**config.mk**
```make
export PLATFORM = ihp-sg13g2
export DESIGN_NAME = auto_rom_reader
export DESIGN_NICKNAME = d
export VERILOG_FILES = /design/src/rtl/auto_pkg.sv /design/src/rtl/auto_skid_fifo.sv /design/src/rtl/auto_rom_reader.sv
export SDC_FILE = /design/constraint.sdc
export NUM_CORES = 1
export LEC_CHECK = 0
export BUFFER_PORTS_ARGS = -buffer_cell sg13g2_buf_2
export CAP_MARGIN = 30
export CORE_MARGIN = 17
export CORE_UTILIZATION = 58
export CTS_CLUSTER_DIAMETER = 200
export DETAILED_ROUTE_END_ITERATION = 7
export PLACE_DENSITY = 0.86
export SYNTH_ARGS = -nofsm -noshare
export SYNTH_HDL_FRONTEND = slang
export SYNTH_SLANG_ARGS = --single-unit
```
**constraint.sdc**
```tcl
create_clock -name clk -period 10.1 [get_ports clk]
set_input_delay 2.02 -clock clk [delete_from_list [all_inputs] [get_ports clk]]
set_output_delay 2.02 -clock clk [all_outputs]
set_load 0.02 [all_outputs]
```
**src/rtl/auto_pkg.sv**
```systemverilog
// Shared constants and types for the automorphism ROM read sequencer.
package auto_pkg;

  localparam int DEF_DLEN = 32;
  localparam int DEF_HLEN = 7;

  localparam logic [1:0] LANE_EVEN_A = 2'd0;
  localparam logic [1:0] LANE_EVEN_B = 2'd1;
  localparam logic [1:0] LANE_ODD_A  = 2'd2;
  localparam logic [1:0] LANE_ODD_B  = 2'd3;

  typedef enum logic [1:0] {IDLE, ISSUE, DRAIN} state_t;

  typedef struct packed {
    logic [3:0][DEF_DLEN-1:0] data;
    logic [DEF_HLEN-2:0]      idx;
    logic                     last;
  } beat_t;

endpackage

```
**src/rtl/auto_skid_fifo.sv**
```systemverilog
// Two-entry FIFO that absorbs the ROM read latency; the head entry drives the output stream.
module auto_skid_fifo #(
  parameter type entry_t = auto_pkg::beat_t
) (
  input  logic       clk,
  input  logic       rst,
  input  logic       push,
  input  logic       pop,
  input  entry_t     wdata,
  output entry_t     head,
  output logic       full,
  output logic       empty,
  output logic [1:0] count
);

  entry_t mem [2];
  logic   rd_ptr;
  logic   wr_ptr;
  logic   do_push;
  logic   do_pop;

  // A push into a full FIFO is only accepted when the head leaves in the same cycle.
  assign do_pop  = pop && !empty;
  assign do_push = push && (!full || do_pop);
  assign full    = (count == 2'd2);
  assign empty   = (count == 2'd0);
  assign head    = mem[rd_ptr];

  always_ff @(posedge clk or posedge rst) begin
    if (rst) begin
      mem[0] <= '0;
      mem[1] <= '0;
      rd_ptr <= 1'b0;
      wr_ptr <= 1'b0;
      count  <= 2'd0;
    end else begin
      if (do_push) begin
        mem[wr_ptr] <= wdata;
        wr_ptr      <= ~wr_ptr;
      end
      if (do_pop) begin
        rd_ptr <= ~rd_ptr;
      end
      case ({do_push, do_pop})
        2'b10:   count <= count + 2'd1;
        2'b01:   count <= count - 2'd1;
        default: count <= count;
      endcase
    end
  end

endmodule

```
**src/rtl/auto_rom_reader.sv**
```systemverilog
// Sweeps the even/odd automorphism ROM banks and streams 4-lane beats downstream,
// issuing reads only when the skid FIFO is guaranteed room for every read in flight.
module auto_rom_reader
  import auto_pkg::*;
#(
  parameter int DLEN = DEF_DLEN,
  parameter int HLEN = DEF_HLEN
) (
  input  logic                      clk,
  input  logic                      rst,
  input  logic                      start,
  output logic                      busy,
  output logic                      done,
  output logic [1:0][HLEN-1:0]      rom_addr_a,
  output logic [1:0][HLEN-1:0]      rom_addr_b,
  input  logic [1:0][DLEN-1:0]      rom_do_a,
  input  logic [1:0][DLEN-1:0]      rom_do_b,
  output logic                      out_valid,
  input  logic                      out_ready,
  output logic [3:0][DLEN-1:0]      out_data,
  output logic [HLEN-2:0]           out_idx,
  output logic                      out_last
);

  localparam int IW = HLEN - 1;
  localparam int NBEATS = 2 ** IW;
  localparam logic [IW-1:0] LAST_IDX = IW'(NBEATS - 1);

  typedef struct packed {
    logic [3:0][DLEN-1:0] data;
    logic [IW-1:0]        idx;
    logic                 last;
  } sweep_beat_t;

  state_t      state;
  logic [IW-1:0] issue_idx;
  logic [IW-1:0] cur_idx;
  logic [IW-1:0] s1_idx;
  logic [IW-1:0] s2_idx;
  logic        s1_valid;
  logic        s2_valid;
  logic        issue_en;
  logic        issue_fire;
  logic        push;
  logic        pop;
  logic        fifo_full;
  logic        fifo_empty;
  logic [1:0]  fifo_count;
  sweep_beat_t push_beat;
  sweep_beat_t head;

  // Beat 0 is issued on the accepting edge, so IDLE always targets index 0.
  always_comb begin
    cur_idx    = (state == IDLE) ? '0 : issue_idx;
    issue_en   = ({1'b0, fifo_count} + {2'b00, s1_valid} + {2'b00, s2_valid})
                 < (3'd2 + {2'b00, pop});
    issue_fire = (state == IDLE) ? start : ((state == ISSUE) && issue_en);
  end

  always_ff @(posedge clk or posedge rst) begin
    if (rst) begin
      state      <= IDLE;
      busy       <= 1'b0;
      done       <= 1'b0;
      issue_idx  <= '0;
      rom_addr_a <= '0;
      rom_addr_b <= '0;
    end else begin
      done <= 1'b0;
      if (issue_fire) begin
        rom_addr_a <= {2{{1'b0, cur_idx}}};
        rom_addr_b <= {2{{1'b1, cur_idx}}};
      end
      unique case (state)
        IDLE: begin
          if (start) begin
            state     <= ISSUE;
            busy      <= 1'b1;
            issue_idx <= IW'(1);
          end
        end
        ISSUE: begin
          if (issue_en) begin
            if (issue_idx == LAST_IDX) state <= DRAIN;
            else                       issue_idx <= issue_idx + IW'(1);
          end
        end
        DRAIN: begin
          if (pop && head.last) begin
            state <= IDLE;
            busy  <= 1'b0;
            done  <= 1'b1;
          end
        end
        default: state <= IDLE;
      endcase
    end
  end

  // Tag pipeline shadowing the address register and the ROM output register.
  always_ff @(posedge clk or posedge rst) begin
    if (rst) begin
      s1_valid <= 1'b0;
      s2_valid <= 1'b0;
      s1_idx   <= '0;
      s2_idx   <= '0;
    end else begin
      s1_valid <= issue_fire;
      if (issue_fire) s1_idx <= cur_idx;
      s2_valid <= s1_valid;
      s2_idx   <= s1_idx;
    end
  end

  always_comb begin
    push_beat                   = '0;
    push_beat.data[LANE_EVEN_A] = rom_do_a[0];
    push_beat.data[LANE_EVEN_B] = rom_do_b[0];
    push_beat.data[LANE_ODD_A]  = rom_do_a[1];
    push_beat.data[LANE_ODD_B]  = rom_do_b[1];
    push_beat.idx               = s2_idx;
    push_beat.last              = (s2_idx == LAST_IDX);
  end

  assign push = s2_valid;
  assign pop  = out_valid && out_ready;

  auto_skid_fifo #(
    .entry_t (sweep_beat_t)
  ) u_fifo (
    .clk   (clk),
    .rst   (rst),
    .push  (push),
    .pop   (pop),
    .wdata (push_beat),
    .head  (head),
    .full  (fifo_full),
    .empty (fifo_empty),
    .count (fifo_count)
  );

  assign out_valid = !fifo_empty;
  assign out_data  = head.data;
  assign out_idx   = head.idx;
  assign out_last  = head.last;

  assert property (@(posedge clk) disable iff (rst) !(push && fifo_full && !pop));

endmodule

```
**ihp-sg13g2_excerpts/config.mk**
```make
# Excerpt of ihp-sg13g2/config.mk
# A value set with ?= is a default, which the design's own settings replace.
export DONT_USE_CELLS += \
sg13g2_lgcp_1 \
sg13g2_sighold \
sg13g2_slgcp_1 \
sg13g2_dfrbp_2
export IO_PLACER_V ?= Metal2
export IO_PLACER_H ?= Metal3
export CORE_MARGIN ?= 17.5
export PLACE_DENSITY ?= 0.65
export MIN_ROUTING_LAYER    ?= Metal2
export MAX_ROUTING_LAYER    ?= Metal5
```
**ihp-sg13g2_excerpts/tech.lef**
```lef
# Excerpt of ihp-sg13g2/lef/sg13g2_tech.lef
LAYER Metal1
  TYPE ROUTING ;
  DIRECTION HORIZONTAL ;
  PITCH 0.42 ;
  WIDTH 0.16 ;
END Metal1
LAYER Metal2
  TYPE ROUTING ;
  DIRECTION VERTICAL ;
  PITCH 0.48 ;
  WIDTH 0.20 ;
END Metal2
LAYER Metal3
  TYPE ROUTING ;
  DIRECTION HORIZONTAL ;
  PITCH 0.42 ;
  WIDTH 0.20 ;
END Metal3
LAYER Metal4
  TYPE ROUTING ;
  DIRECTION VERTICAL ;
  PITCH 0.48 ;
  WIDTH 0.20 ;
END Metal4
LAYER Metal5
  TYPE ROUTING ;
  DIRECTION HORIZONTAL ;
  PITCH 0.42 ;
  WIDTH 0.20 ;
END Metal5
# Excerpt of ihp-sg13g2/lef/sg13g2_stdcell.lef
SITE CoreSite
  CLASS CORE ;
  SIZE 0.48 BY 3.78 ;
END CoreSite
```
**ihp-sg13g2_excerpts/setRC.tcl**
```tcl
# Excerpt of ihp-sg13g2/setRC.tcl
# Resistance in kohm and capacitance in pF, per um of wire. Final timing uses extracted values instead.
set_layer_rc -layer Metal2 -resistance 2.53519E-03 -capacitance 1.69121E-04
set_layer_rc -layer Metal3 -resistance 1.54329E-03 -capacitance 1.82832E-04
set_layer_rc -layer Metal4 -resistance 6.31424E-04 -capacitance 1.66454E-04
set_layer_rc -layer Metal5 -resistance 6.84051E-04 -capacitance 8.57431E-05
set_wire_rc -signal -resistance 2.07259E-03 -capacitance 1.73072E-04
set_wire_rc -clock -resistance 2.48603E-03 -capacitance 1.44812E-04
```
**ihp-sg13g2_excerpts/cells.lib**
```liberty
/* Parts of the Liberty data used for synthesis and timing (excerpt, values as in the source). It
   holds, for a selection of cell families, the type with the most instances after synthesis (run
   1). Some cells of the worst setup path after synthesis (run 1) are included. Delay tables are
   given for some arcs of that path, cut to the rows and columns near its slews and loads. Where
   several tables fit an arc's edges, the slowest sets its delay; tables that set no delay on this
   path are left out. The other tables are samples, cut to their first index points. Everything else
   is left out. */
/* ihp-sg13g2/lib/sg13g2_stdcell_typ_1p20V_25C.lib */
library (sg13g2_stdcell_typ_1p20V_25C) {
  delay_model : table_lookup;
  capacitive_load_unit (1,pf);
  leakage_power_unit : "1pW";
  time_unit : "1ns";
  voltage_unit : "1V";
  nom_temperature : 25;
  nom_voltage : 1.2;
  operating_conditions (sg13g2_stdcell_typ_1p20V_25C) {
    process : 1;
    temperature : 25;
    voltage : 1.2;
  }
  power_lut_template (POWER_7x7ds1) {
    variable_1 : input_transition_time;
    variable_2 : total_output_net_capacitance;
  }
  lu_table_template (TIMING_DELAY_7x7ds1) {
    variable_1 : input_net_transition;
    variable_2 : total_output_net_capacitance;
  }
  power_lut_template (passive_POWER_7x1ds1) {
    variable_1 : input_transition_time;
  }
  cell (sg13g2_a221oi_1) {
    area : 14.5152;
    pin (Y) {
      direction : "output";
      function : "!((A1*A2)+(B1*B2)+C1)";
      timing () {
        related_pin : "A2";
        timing_sense : negative_unate;
        timing_type : combinational;
        when : "(A1 * B1 * !B2 * !C1)";
        cell_rise (TIMING_DELAY_7x7ds1) {
          index_1 ("0.0186, 0.0966");
          index_2 ("0.001, 0.0234, 0.039");
          values ( \
            "0.118621, 0.318279, 0.455509", \
            "0.148888, 0.349803, 0.48724" \
          );
        }
      }
    }
    pin (A1) {
      direction : "input";
      capacitance : 0.00296655;
      rise_capacitance : 0.00294125;
      fall_capacitance : 0.00299185;
    }
    pin (A2) {
      direction : "input";
      capacitance : 0.00300247;
      rise_capacitance : 0.00305076;
      fall_capacitance : 0.00295419;
    }
    pin (B1) {
      direction : "input";
      capacitance : 0.00292453;
      rise_capacitance : 0.00291621;
      fall_capacitance : 0.00293285;
    }
    pin (B2) {
      direction : "input";
      capacitance : 0.00302059;
      rise_capacitance : 0.00308525;
      fall_capacitance : 0.00295594;
    }
    pin (C1) {
      direction : "input";
      capacitance : 0.0028559;
      rise_capacitance : 0.00293337;
      fall_capacitance : 0.00277843;
    }
  }
  cell (sg13g2_buf_1) {
    area : 7.2576;
    cell_leakage_power : 110.317;
    pin (X) {
      direction : "output";
      function : "A";
    }
    pin (A) {
      direction : "input";
      capacitance : 0.00226339;
      rise_capacitance : 0.00229273;
      fall_capacitance : 0.00223405;
    }
  }
  cell (sg13g2_buf_2) {
    area : 9.072;
    pin (X) {
      direction : "output";
      function : "A";
      timing () {
        related_pin : "A";
        timing_sense : positive_unate;
        timing_type : combinational;
        cell_rise (TIMING_DELAY_7x7ds1) {
          index_1 ("0.0966, 0.174, 0.3294");
          index_2 ("0.001, 0.0468");
          values ( \
            "0.0935084, 0.164723", \
            "0.117733, 0.190429", \
            "0.152792, 0.229717" \
          );
        }
      }
    }
    pin (A) {
      direction : "input";
      capacitance : 0.00261926;
      rise_capacitance : 0.002663;
      fall_capacitance : 0.00257552;
    }
  }
  cell (sg13g2_dfrbpq_1) {
    area : 48.9888;
    cell_leakage_power : 510.516;
    pin (Q) {
      direction : "output";
      function : "IQ";
    }
    pin (CLK) {
      direction : "input";
      capacitance : 0.00276968;
      rise_capacitance : 0.00296935;
      fall_capacitance : 0.00253673;
      internal_power () {
        rise_power (passive_POWER_7x1ds1) {
          index_1 ("0.0186, 0.0966, 0.174");
          values ( \
            "0.0110468, 0.0106605, 0.0106869" \
          );
        }
      }
    }
    pin (D) {
      direction : "input";
      capacitance : 0.00141962;
      rise_capacitance : 0.00140953;
      fall_capacitance : 0.00142972;
    }
    pin (RESET_B) {
      direction : "input";
      capacitance : 0.00508666;
      rise_capacitance : 0.00509659;
      fall_capacitance : 0.00507838;
    }
    ff (IQ,IQN) {
      clear : "RESET_B'";
      clocked_on : "CLK";
      next_state : "D";
    }
  }
  cell (sg13g2_mux2_1) {
    area : 18.144;
    cell_leakage_power : 246.339;
    pin (X) {
      direction : "output";
      function : "(!S*A0)+(S*A1)";
      timing () {
        related_pin : "S";
        timing_sense : negative_unate;
        timing_type : combinational;
        when : "(A0 * !A1)";
        cell_rise (TIMING_DELAY_7x7ds1) {
          index_1 ("0.0966, 0.174, 0.3294");
          index_2 ("0.001, 0.0234");
          values ( \
            "0.148863, 0.218209", \
            "0.169573, 0.238893", \
            "0.198968, 0.268352" \
          );
        }
      }
      internal_power () {
        related_pin : "S";
        rise_power (POWER_7x7ds1) {
          index_1 ("0.0186, 0.0966");
          index_2 ("0.001, 0.0234");
          values ( \
            "0.00907677, 0.00945737", \
            "0.00898543, 0.00934673" \
          );
        }
      }
    }
    pin (A0) {
      direction : "input";
      capacitance : 0.00278055;
      rise_capacitance : 0.00282301;
      fall_capacitance : 0.00273808;
    }
    pin (A1) {
      direction : "input";
      capacitance : 0.00288461;
      rise_capacitance : 0.0029269;
      fall_capacitance : 0.00284232;
    }
    pin (S) {
      direction : "input";
      capacitance : 0.00505031;
      rise_capacitance : 0.00509659;
      fall_capacitance : 0.00500403;
    }
  }
  cell (sg13g2_nand2b_2) {
    area : 14.5152;
    pin (Y) {
      direction : "output";
      function : "!(!A_N*B)";
      timing () {
        related_pin : "A_N";
        timing_sense : positive_unate;
        timing_type : combinational;
        cell_rise (TIMING_DELAY_7x7ds1) {
          index_1 ("0.0186, 0.0966");
          index_2 ("0.001, 0.0468");
          values ( \
            "0.0679004, 0.13623", \
            "0.107314, 0.176272" \
          );
        }
      }
    }
    pin (A_N) {
      direction : "input";
      capacitance : 0.00219968;
      rise_capacitance : 0.00223209;
      fall_capacitance : 0.00216728;
    }
    pin (B) {
      direction : "input";
      capacitance : 0.00561566;
      rise_capacitance : 0.00570838;
      fall_capacitance : 0.00552294;
    }
  }
  cell (sg13g2_nand3b_1) {
    area : 12.7008;
    pin (Y) {
      direction : "output";
      function : "!(!A_N*B*C)";
      timing () {
        related_pin : "B";
        timing_sense : negative_unate;
        timing_type : combinational;
        cell_fall (TIMING_DELAY_7x7ds1) {
          index_1 ("0.0186, 0.0966");
          index_2 ("0.001, 0.0234");
          values ( \
            "0.0562315, 0.19242", \
            "0.0810279, 0.225939" \
          );
        }
      }
    }
    pin (A_N) {
      direction : "input";
      capacitance : 0.00222256;
      rise_capacitance : 0.00225252;
      fall_capacitance : 0.00219259;
    }
    pin (B) {
      direction : "input";
      capacitance : 0.00297309;
      rise_capacitance : 0.00307879;
      fall_capacitance : 0.00286738;
    }
    pin (C) {
      direction : "input";
      capacitance : 0.00298984;
      rise_capacitance : 0.00311115;
      fall_capacitance : 0.00286853;
    }
  }
  cell (sg13g2_nand4_1) {
    area : 10.8864;
    pin (Y) {
      direction : "output";
      function : "!(A*B*C*D)";
      timing () {
        related_pin : "D";
        timing_sense : negative_unate;
        timing_type : combinational;
        cell_fall (TIMING_DELAY_7x7ds1) {
          index_1 ("0.0186, 0.0966");
          index_2 ("0.001, 0.0234");
          values ( \
            "0.0829563, 0.26089", \
            "0.108794, 0.289985" \
          );
        }
      }
    }
    pin (A) {
      direction : "input";
      capacitance : 0.00287103;
      rise_capacitance : 0.00290247;
      fall_capacitance : 0.00283958;
    }
    pin (B) {
      direction : "input";
      capacitance : 0.00301034;
      rise_capacitance : 0.00310698;
      fall_capacitance : 0.00291369;
    }
    pin (C) {
      direction : "input";
      capacitance : 0.00302907;
      rise_capacitance : 0.00313842;
      fall_capacitance : 0.00291972;
    }
    pin (D) {
      direction : "input";
      capacitance : 0.00299934;
      rise_capacitance : 0.00312127;
      fall_capacitance : 0.00287742;
    }
  }
}
```
# After elaboration in Yosys (flattened, before gate mapping)
# Index checks and enable logic that the tools add are counted.
dict set report word_totals {
  regBits 305
  latch_bits 0
  mem_bits_rw 0
  romBits 0
  input_bits 132
  output_inout_bits 166
  wordCells 90
  n_memories 0
}
dict set report classes {
  n_addsub 6
  multipliers 0
  div 0
  magnitude_cmp 4
  n_eq_ne 12
  shifts 0
  n_mux 23
  bitwise_logic 4
  reduce_logical 17
}
# op n
set op_table {}
lappend op_table {{$mux W135} 4}
lappend op_table {{$bwmux W270} 1}
lappend op_table {{$demux W135 S1} 1}
lappend op_table {{$mux W6} 4}
lappend op_table {{$eq A6 B6 Y1 const B} 2}
lappend op_table {{$pmux W6 S2} 1}
lappend op_table {{$mux W2} 4}
lappend op_table {{$ne A2 B2 Y1 const B} 4}
lappend op_table {{$reduce_and A4 Y1} 2}
lappend op_table {{$add A6 B1 Y6 const B} 1}
lappend op_table {{$eq A2 B2 Y1 const B} 3}
lappend op_table {{$logic_and A1 B1 Y1} 6}
lappend op_table {{$pmux W2 S3} 1}
lappend op_table {{$reduce_bool A2 Y1} 3}
lappend op_table {{$mux W1} 5}
lappend op_table {{$eq A2 B1 Y1 const B} 2}
lappend op_table {{$ge A2 B2 Y1 const B} 2}
lappend op_table {{$logic_not A2 Y1} 2}
lappend op_table {{$not A1 Y2} 2}
lappend op_table {{$pmux W2 S2} 1}
lappend op_table {{$add A2 B1 Y3} 1}
lappend op_table {{$add A2 B1 Y3 const A} 1}
lappend op_table {{$add A3 B1 Y3} 1}
lappend op_table {{$lt A3 B3 Y1} 1}
lappend op_table {{9 further kinds} 11}

# Logic depth before layout (Yosys ltp)
# Gate-level depths: netlist (run 1).
dict set report logic_depth {
  word_depth 8
  ltp_mapped 8
}

# Modules after synthesis
# Synthesis (run 1) repeated with hierarchy kept, for this count alone.
dict set report unflattened {
  hier_cells 887
  hier_area_um2 24356.4
}
# module instances cells_each area_per_inst_um2
set modules_own_cells {}
lappend modules_own_cells {auto_skid_fifo 1 751 22159.2}
lappend modules_own_cells {auto_rom_reader 1 136 2197.2}

# Worst setup path before layout (run 1)
# Ideal clock, no wire load.
dict set report synth_path {
  path_kind {in2reg}
  start {input port out_ready}
  end {register issue_idx[3]}
  setup_ns 0.118
  arrival_time_ns 2.788
  required_ns 9.982
  slack_ns 7.194
  stages 7
  n_path_buf 2
  cell_sequence {nand2b_2 -> nand3b_1 -> buf_4 -> a221oi_1 -> buf_2 -> nand4_1 -> mux2_1}
}
dict set report synth_between {
  elab_chain_cells 5
}
# element line_no
set synth_rtl {}
lappend synth_rtl {{start: declaration} auto_rom_reader.sv:19} ;# input logic out_ready,
lappend synth_rtl {{$logic_and A1 B1 Y1} auto_rom_reader.sv:126} ;# assign pop = out_valid && out_ready;
lappend synth_rtl {{$add A2 B1 Y3} auto_rom_reader.sv:56} ;# < (3'd2 + {2'b00, pop});
lappend synth_rtl {{$lt A3 B3 Y1} auto_rom_reader.sv:56}
lappend synth_rtl {{$ne A2 B2 Y1 (no source line)} n/a}
lappend synth_rtl {{$reduce_and A4 Y1 (no source line)} n/a}
lappend synth_rtl {{end signal: assignment} auto_rom_reader.sv:85} ;# else issue_idx <= issue_idx + IW'(1);
lappend synth_rtl {{end: declaration} auto_rom_reader.sv:36} ;# logic [IW-1:0] issue_idx;
# No other way between the ends.
# A chain may end at the register's enable or synchronous reset.

# The excerpt's cells in the synthesized netlist (run 1)
# cell n area_um2
set synth_cell_usage {}
lappend synth_cell_usage {mux2_1 408 7402.8}
lappend synth_cell_usage {dfrbpq_1 299 14647.7}
lappend synth_cell_usage {buf_1 35 254.0}
lappend synth_cell_usage {buf_2 6 54.4}
lappend synth_cell_usage {nand3b_1 2 25.4}
lappend synth_cell_usage {nand4_1 2 21.8}
lappend synth_cell_usage {a221oi_1 1 14.5}
lappend synth_cell_usage {nand2b_2 1 14.5}
lappend synth_cell_usage {{types not in the excerpt (20)} 121 1402.5}
lappend synth_cell_usage {total 875 23837.6}

# Cell delays on the worst setup path before layout (run 1)
# Ideal clock, no wire load.
dict set report synth_launch {
  path_kind {in2reg}
  port_arrival_ns 2.0200
}
# cell arc edges in_slew_ns fanout load_cap_pF cell_delay_ns
set synth_arcs {}
lappend synth_arcs {nand2b_2 {A_N -> Y} {rise -> rise} 0.0000 1 0.0031 0.0616}
lappend synth_arcs {nand3b_1 {B -> Y} {rise -> fall} 0.0240 1 0.0036 0.0735}
lappend synth_arcs {buf_4 {A -> X} {fall -> fall} 0.0579 4 0.0148 0.0909}
lappend synth_arcs {a221oi_1 {A2 -> Y} {fall -> rise} 0.0277 1 0.0027 0.1370}
lappend synth_arcs {buf_2 {A -> X} {rise -> rise} 0.1041 6 0.0205 0.1262}
lappend synth_arcs {nand4_1 {D -> Y} {rise -> fall} 0.0554 1 0.0050 0.1272}
lappend synth_arcs {mux2_1 {S -> X} {fall -> rise} 0.1001 1 0.0014 0.1511}
dict set report synth_path_end {
  arrival_time_ns 2.7875
  required_ns 9.9819
  slack_ns 7.1944
}

==> results of run 1 <==
[power groups by stage]
stage	clock network (mW)	logic (mW)	registers [mW]
floorplan	0	1.47	2.61
global placement	0	1.91	2.64
detailed placement	0	1.94	2.65
CTS	0.986	1.96	2.65
global route	1.02	2.07	2.69
finish	0.982	1.94	2.65
[layout by cell type, fill, tap and decap left out, types with 3 or more instances in the layout]
cell type	Yosys	routed
nand2b_1	11	11
mux2_1	408	408
buf_16	1	41
nand2_1	10	10
or2_1	4	4
nor2b_1	4	4
inv_1	9	9
a21oi_1	7	7
nor2_1	11	11
buf_8	13	9
buf_1	35	114
dfrbpq_1	299	299
nor3_1	3	3
nand3_1	4	4
o21ai_1	14	14
buf_2	6	295
[cell type report]
class	instances	area, µm²
Timing Repair Buffer	409	3500
Fill cell	1594	12000
Tie cell	2	14.5
Sequential cell	299	14600
Inverter	9	49.0
Multi-Input combinational cell	491	8180
Clock buffer	50	2070
[per-layer routing]
layer	vias to the layer above	GRT usage (%)	share of wire (%)
Metal1	4100	-	-
Metal2	3632	24.1	54
Metal5	-	0	0
Metal4	0	0	0.55
Metal3	47	16.2	46
[sequential cells by signal, summed over array words and instances (netlist names)]
signal         count
s1_valid           1
busy               1
s2_idx             6
u_fifo.wr_ptr      1
done               1
rom_addr_b         7
u_fifo.count       2
state              2
issue_idx          6
push               1
u_fifo.rd_ptr      1
u_fifo.mem       270
[worst paths after layout]
check                                             from                         end  slack, ps  cells past startpoint
setup / recovery             u_fifo.rd_ptr$_DFFE_PP0P_                out_data[40]       6080                      7
setup reg to reg           u_fifo.count[0]$_DFFE_PP0P_  u_fifo.mem[30]$_DFFE_PP0P_       7740                     10
min in group asynchronous                          rst  rom_addr_b[13]$_DFFE_PP0P_       2020                      2
max in group asynchronous                          rst  u_fifo.mem[20]$_DFFE_PP0P_       6360                     10
hold reg to reg                     s1_valid$_DFF_PP0_              push$_DFF_PP0_        240                      0
hold / removal                      s1_valid$_DFF_PP0_              push$_DFF_PP0_        240                      0
[stage by stage]
stage / hold slack, ps / cells / power (mW)
after global routing: 259 / 1260 / 5.79
after CTS: 247 / 1260 / 5.59
final: 244 / 1260 / 5.57
after global placement: 230 / 1210 / 4.55
after detailed placement: 236 / 1210 / 4.59
after floorplan: 221 / 876 / 4.08
[cells by family after synthesis]
logic type,count (synthesis)
compound gates,24
xor+xnor,2
buf+inv,84
flops,299
mux,408
other cells,1
simple gates,57
==> impl_metrics.ini, run 1 <==
[synth]
syn_avg_cell_area_um2 = 27.2
synth_compound_area_share_pct = 0.982
ys_ff_latch = 299
synthTopCellsByCount = mux2_1 (408), dfrbpq_1 (299), buf_1 (35)
synth_top_area_share_pct = 61.4
yosys-top-cells-area = dfrbpq_1 (61%), mux2_1 (31%), buf_8 (1.3%)
yosys.area.top_type = dfrbpq_1
ys.flop_type = dfrbpq_1
synth_cell_types = 28
yosys_warnings = 1
synth_most_common_cell = mux2_1
synth_comb_area_leader = multiplexers
netlist_area_um2 = 23800
synth_xor_xnor_area_share_pct = 0.122
synthCells = 875
yosys.area_share.simple_pct = 2.17
synth_mux_area_share_pct = 31.1
seq_area_frac_synth_pct = 61.4

[worst_setup_path]
cp_max_fo = 7
critPathTopFamily = buffers and inverters
required_ps = 8080
cp_num_buf_inv = 6
end_kind = output port
max_stage_delay_ps = 290
crit_path_start_kind = register
worst-setup-path-type = register to output port
path_cells = buf_1 > buf_1 > buf_1 > buf_1 > buf_1 > mux2_1 > buf_2
critPathSlowestCell = dfrbpq_1
cpMostUsedCell = buf_1
worstPathArrival_ps = 2000

[power_and_ir_drop]
p_int_mw = 4.13
power.density_nw_per_um2 = 196
p_clk_share_pct = 17.6
peakVddDrop_mv = 2.26
power_frac_comb_pct = 34.8
p_leak_nw = 1010
swShare_pct = 25.7
p_sw_mw = 1.43
pwr-share-seq_pct = 47.5

[global_routing]
grt_pass1_vias = 8906
grt-ovfl-total = 0
track_usage_pct = 9.88
grt_antenna_before_repair = 0
grt_pass1_wl_mm = 65.2
grt_max_degree = 9

[timing]
fin_tns_setup_ps = 0
finalMaxSlewViolations = 0
slew_headroom_pct = 84.3
timing.fmax_ghz = 0.249
hold_viol = 0
fin_crit_ps = 4020
timing.final.crit_share_pct = 39.8
clock_skew_ps = 5.04
rsz0062_at_grt = false
setup_viol = 0
tightestPinTransition_ps = 395
drv_fanout = 0
finalWorstSetupSlack_ps = 6080

[placement]
dp_worst_setup_slack_ps = 6040
io_buffers = 295
hpwl_mm = 33.7
gp_congestion = 0.568
place_area_um2 = 26400

[die]
die-area_um2 = 56000
die_w_um = 237
fp-row-count = 53
die_h_um = 237
taps = 0
core_area_um2 = 40500
ios = 298
initial_utilization_pct = 58.9

[clock_tree]
cts_tree = built
cts_sinks = 299
hold_buffers = 0
cts-resized-gates = 0
clk_latency_ps = 300
clkTransAtPathRegs_ps = 20
root_buffer = buf_8
cts_htree_levels = 3
cts_made_buffers = 47
cts_setup_buffers = 0
cts_max_path_buffers = 3

[final_layout]
design_area_um2 = 28500
post-route-util_pct = 70.3
diodes = 0
area_growth_pct = 19.4
final_nets = 1391
drive_gt1_share_pct = 27.8

[run]
drv_cap = 0

[status]
outcome = complete, no violations

[routing]
drt_iter0_drc = 352
antenna_left = 0
via_count = 7779
route.detailed.drc = 0
wl_mm = 42.9
wl_metal4_um = 236
dr.pass1.iters = 4
wl_per_cell_um = 34.1
dr_wl_metal3_mm = 19.6
viasPerCell = 6.17
metal2_length_mm = 23.1

[min_path]
hold_class = register to register
Power figures use the tool's default switching activity.
==> inputs of run 2 (changes only) <==
--- a/config.mk
+++ b/config.mk
@@ -8,10 +8,10 @@
 export BUFFER_PORTS_ARGS = -buffer_cell sg13g2_buf_2
 export CAP_MARGIN = 30
 export CORE_MARGIN = 17
-export CORE_UTILIZATION = 58
+export CORE_UTILIZATION = 55
 export CTS_CLUSTER_DIAMETER = 200
 export DETAILED_ROUTE_END_ITERATION = 7
-export PLACE_DENSITY = 0.86
+export PLACE_DENSITY = 0.82
 export SYNTH_ARGS = -nofsm -noshare
 export SYNTH_HDL_FRONTEND = slang
 export SYNTH_SLANG_ARGS = --single-unit
==> constraint.sdc (replaced) <==
create_clock -name clk -period 4.15 [get_ports clk]
set_input_delay 0.83 -clock clk [delete_from_list [all_inputs] [get_ports clk]]
set_output_delay 0.83 -clock clk [all_outputs]
set_load 0.02 [all_outputs]
==> run 2 against run 1 <==
Register-to-register slack worse by 5400 ps. Sequential cell count stayed put. Clock skew hardly changed. Largest power group unchanged. Power is 140% higher.
==> impl_metrics.ini, run 2 (synthesis gave the netlist of run 1 again) <==
[global_routing]
grt_antenna_before_repair = 0
grt_pass1_wl_mm = 64.8
track_usage_pct = 9.43
grt_pass1_vias = 8867
grt-ovfl-total = 0
grt_max_degree = 9

[final_layout]
final_common_cell = mux2_1
design_area_um2 = 28500
largest_register_ffs = 270
multi_input_area_um2 = 8180
layout_common_cells = mux2_1 (408), dfrbpq_1 (299), buf_2 (299)
area_growth_pct = 19.6
final_nets = 1396
seqCellArea_um2 = 14600
reg_top3 = u_fifo.mem (270), rom_addr_b (7)
drive_gt1_share_pct = 28.1
post-route-util_pct = 67.2
diodes = 0
top_register = u_fifo.mem
fill_cells = 1801

[timing]
clock_skew_ps = 5.26
timing.final.crit_share_pct = 64.2
whs_ps = 244
setup_viol = 0
timing.fmax_ghz = 0.375
drv_fanout = 0
fin_crit_ps = 2660
rsz0062_at_grt = false
tightestPinTransition_ps = 430
finalMaxSlewViolations = 0
hold_viol = 0
slew_headroom_pct = 82.8
fin_tns_setup_ps = 0

[routing]
wl_mm = 42.8
antenna_left = 0
drt_iter0_drc = 360
wl_per_cell_um = 33.9
viasPerCell = 6.20
route.detailed.drc = 0
via_count = 7841
dr.pass1.iters = 5

[run]
drv_cap = 0

[power_and_ir_drop]
power_mw = 13.5
p_leak_nw = 1120
power.density_nw_per_um2 = 474
peakVddDrop_mv = 3.18

[clock_tree]
cts-resized-gates = 0
clk_latency_ps = 300
cts_sinks = 299
cts_tree = built
cts_max_path_buffers = 3
cts_setup_buffers = 0
cts_made_buffers = 47
cts_htree_levels = 3
root_buffer = buf_8
clkTransAtPathRegs_ps = 30
hold_buffers = 0

[die]
ios = 298
die-area_um2 = 58700
die_w_um = 242
core_area_um2 = 42400
taps = 0
initial_utilization_pct = 56.2
die_h_um = 242
fp-row-count = 54

[min_path]
holdPathStages = 0
hold_class = register to register
hp-start = s1_valid$_DFF_PP0_
hold_end = push$_DFF_PP0_

[worst_setup_path]
crit_path_start_kind = register
r2r-end = u_fifo.mem[49]$_DFFE_PP0P_
crit-reg2reg-launch = push$_DFF_PP0_
worst-setup-path-type = register to output port
worstPathArrival_ps = 1830
r2r_cells = 6
rrSetupSlack_ps = 2330
cp_max_fo = 8
required_ps = 3320
end_kind = output port

[placement]
io_buffers = 295
gp_congestion = 0.593
place_area_um2 = 26400
hpwl_mm = 33.4

[status]
outcome = complete, no violations
==> run 2: cell count changes in the layout (fill, tap and decap cells not counted) <==
cell,previous run,this run
buf_1,114,115
buf_2,295,299
inv_1,9,8
inv_2,0,1
==> run 2: worst max path at each step <==
stage                         startpoint                    endpoint  slack, ps
4_1_cts        u_fifo.rd_ptr$_DFFE_PP0P_                out_data[50]       1450
5_1_grt        u_fifo.rd_ptr$_DFFE_PP0P_                out_data[50]       1320
6_report       u_fifo.rd_ptr$_DFFE_PP0P_                out_data[50]       1490
3_5_place_dp                   out_ready  u_fifo.mem[49]$_DFFE_PP0P_       1660
3_3_place_gp                   out_ready  u_fifo.mem[53]$_DFFE_PP0P_       1750
2_1_floorplan                        rst            busy$_DFFE_PP0P_        560
==> run 2: metrics by stage <==
step / cells / setup WS [ps]
detailed placement: 1215 / 1660
global route: 1265 / 1320
finish: 1265 / 1490
floorplan: 876 / 565
CTS: 1265 / 1450
global placement: 1215 / 1750
==> run 2: routing by layer <==
metal | GRT usage [%] | vias up | wire length (µm)
Metal5 | 0 | - | 0
Metal4 | 0.0445 | 0 | 377
Metal2 | 22.3 | 3660 | 22200
Metal3 | 16.0 | 64 | 20200
Metal1 | - | 4117 | -
==> run 2: area by class of cell <==
class | instances | share of cell area [%]
multi-input cells | 491 | 28.7
tie cells | 2 | 0.0509
flip-flops and latches | 299 | 51.4
clock buffers | 50 | 7.27
inverters | 9 | 0.178
repair buffers | 414 | 12.4
==> run 2: worst max-delay path: stages, from the launching register on <==
cell and delay [ps]:
dfrbpq_1 210, buf_1 200, buf_1 270, buf_1 250, buf_1 260, mux2_1 240, buf_2 110
==> run 2: where the power goes <==
part	internal (mW)	switching, mW
clock network	1.59	0.807
logic	2.56	2.14
registers	5.91	0.512
==> inputs of run 3 (changes only) <==
==> constraint.sdc (replaced) <==
create_clock -name clk -period 2.7 [get_ports clk]
set_input_delay 0.54 -clock clk [delete_from_list [all_inputs] [get_ports clk]]
set_output_delay 0.54 -clock clk [all_outputs]
set_load 0.02 [all_outputs]
==> run 3 against run 2 <==
Sequential share of layout area down 0.17 points. First-iteration DRC count decreased by 16%. Clock skew is 3.5 ps higher. Power rose by 54%. Die area is the same. Highest routed layer unchanged. Combinational power increased by 55%. Sequential power up 54%. Global-route usage is 0.12 points higher. Largest power group unchanged.
==> impl_metrics.ini, run 3 (synthesis gave the netlist of run 1 again) <==
[placement]
post-place-cells = 1219
gp_congestion = 0.594
place_area_um2 = 26500
io_buffers = 295
hpwl_mm = 33.9

[global_routing]
grt-ovfl-total = 0
grt_pass1_vias = 8850
grt_max_degree = 9
grt_antenna_before_repair = 0
track_usage_pct = 9.56
grt_pass1_wl_mm = 65.6

[timing]
slew_headroom_pct = 81.0
setup_viol = 0
fin_tns_setup_ps = 0
finalMaxSlewViolations = 0
tightestPinTransition_ps = 477
hold_viol = 0
rsz0062_at_grt = false
timing.fmax_ghz = 0.476
timing.final.crit_share_pct = 77.8
fin_crit_ps = 2100
clock_skew_ps = 8.73
drv_fanout = 0
whs_ps = 240

[clock_tree]
root_buffer = buf_8
clkTransAtPathRegs_ps = 30
cts-resized-gates = 0
clk_latency_ps = 300
hold_buffers = 0
cts_made_buffers = 47
cts_htree_levels = 3
cts_setup_buffers = 0
cts_sinks = 299
cts_max_path_buffers = 3
cts_tree = built

[min_path]
hp-start = s1_valid$_DFF_PP0_
hold_class = register to register
holdPathStages = 0
hold_end = push$_DFF_PP0_

[power_and_ir_drop]
p_leak_nw = 1120
power.density_nw_per_um2 = 729
peakVddDrop_mv = 7.54

[run]
drv_cap = 0

[routing]
wl_per_cell_um = 34.1
route.detailed.drc = 0
viasPerCell = 6.15
drt_iter0_drc = 301
antenna_left = 0
dr.pass1.iters = 4
via_count = 7800
wl_mm = 43.3

[worst_setup_path]
worstPathArrival_ps = 1560
crit_path_start_kind = register
cp_max_fo = 8
r2r-end = u_fifo.mem[243]$_DFFE_PP0P_
crit-reg2reg-launch = push$_DFF_PP0_
worst-setup-path-type = register to output port
end_kind = output port
r2r_cells = 7
rrSetupSlack_ps = 1060
required_ps = 2160

[final_layout]
layout_common_cells = mux2_1 (408), buf_2 (306), dfrbpq_1 (299)
diodes = 0
drive_gt1_share_pct = 28.8
area_growth_pct = 20.0
final_common_cell = mux2_1
final_nets = 1400
reg_top3 = u_fifo.mem (270), rom_addr_b (7)
fill_cells = 1766
design_area_um2 = 28600
top_register = u_fifo.mem
stdcell_count = 1269
largest_register_ffs = 270

[die]
die-area_um2 = 58700
initial_utilization_pct = 56.2
ios = 298
core_area_um2 = 42400
die_h_um = 242
die_w_um = 242
taps = 0
fp-row-count = 54

[status]
outcome = complete, no violations
-- run 3: layer usage --
metal / routed length, µm / GRT usage [%] / up-vias / share of wire [%]
Metal2: 22900 / 22.9 / 3643 / 53
Metal5: 0 / 0 / - / 0
Metal1: - / - / 4113 / -
Metal3: 20200 / 16.0 / 44 / 47
Metal4: 209 / 0 / 0 / 0.48
-- run 3: power breakdown --
part	total (mW)	internal (mW)	switching, mW
combinational	7.29	3.99	3.30
sequential	9.89	9.08	0.803
clock	3.67	2.44	1.23
-- run 3: how the worst max path moves through the flow --
stage | from | end | slack (ps) | cells past startpoint
floorplan | rst | busy$_DFFE_PP0P_ | 650 | 1
global placement | out_ready | u_fifo.mem[22]$_DFFE_PP0P_ | 820 | 6
detailed placement | out_ready | u_fifo.mem[241]$_DFFE_PP0P_ | 720 | 8
CTS | u_fifo.rd_ptr$_DFFE_PP0P_ | out_data[33] | 540 | 4
global route | u_fifo.rd_ptr$_DFFE_PP0P_ | out_data[33] | 460 | 4
finish | u_fifo.rd_ptr$_DFFE_PP0P_ | out_data[119] | 600 | 5
-- run 3: stage by stage --
stage / power, mW / util [%] / setup WS (ps)
6_report: 20.9 / 67.4 / 600
3_5_place_dp: 17.3 / 62.5 / 725
2_1_floorplan: 15.2 / - / 648
3_3_place_gp: 17.1 / 62.5 / 820
5_1_grt: 21.7 / 67.4 / 461
4_1_cts: 21.0 / 67.4 / 543
-- run 3: cell type report --
type	instances	area (µm²)	area share, %
clock buffer	50	2070	7.24
sequential	299	14600	51.2
multi-input combinational	491	8180	28.6
inverter	9	54.4	0.190
timing repair buffer	418	3640	12.7
tie	2	14.5	0.0507
-- run 3: worst max-delay path, stage by stage (launching register included) --
cell      delay [ps]
dfrbpq_1         350
buf_2            210
buf_2            160
buf_1            210
mux2_1           220
buf_2            110
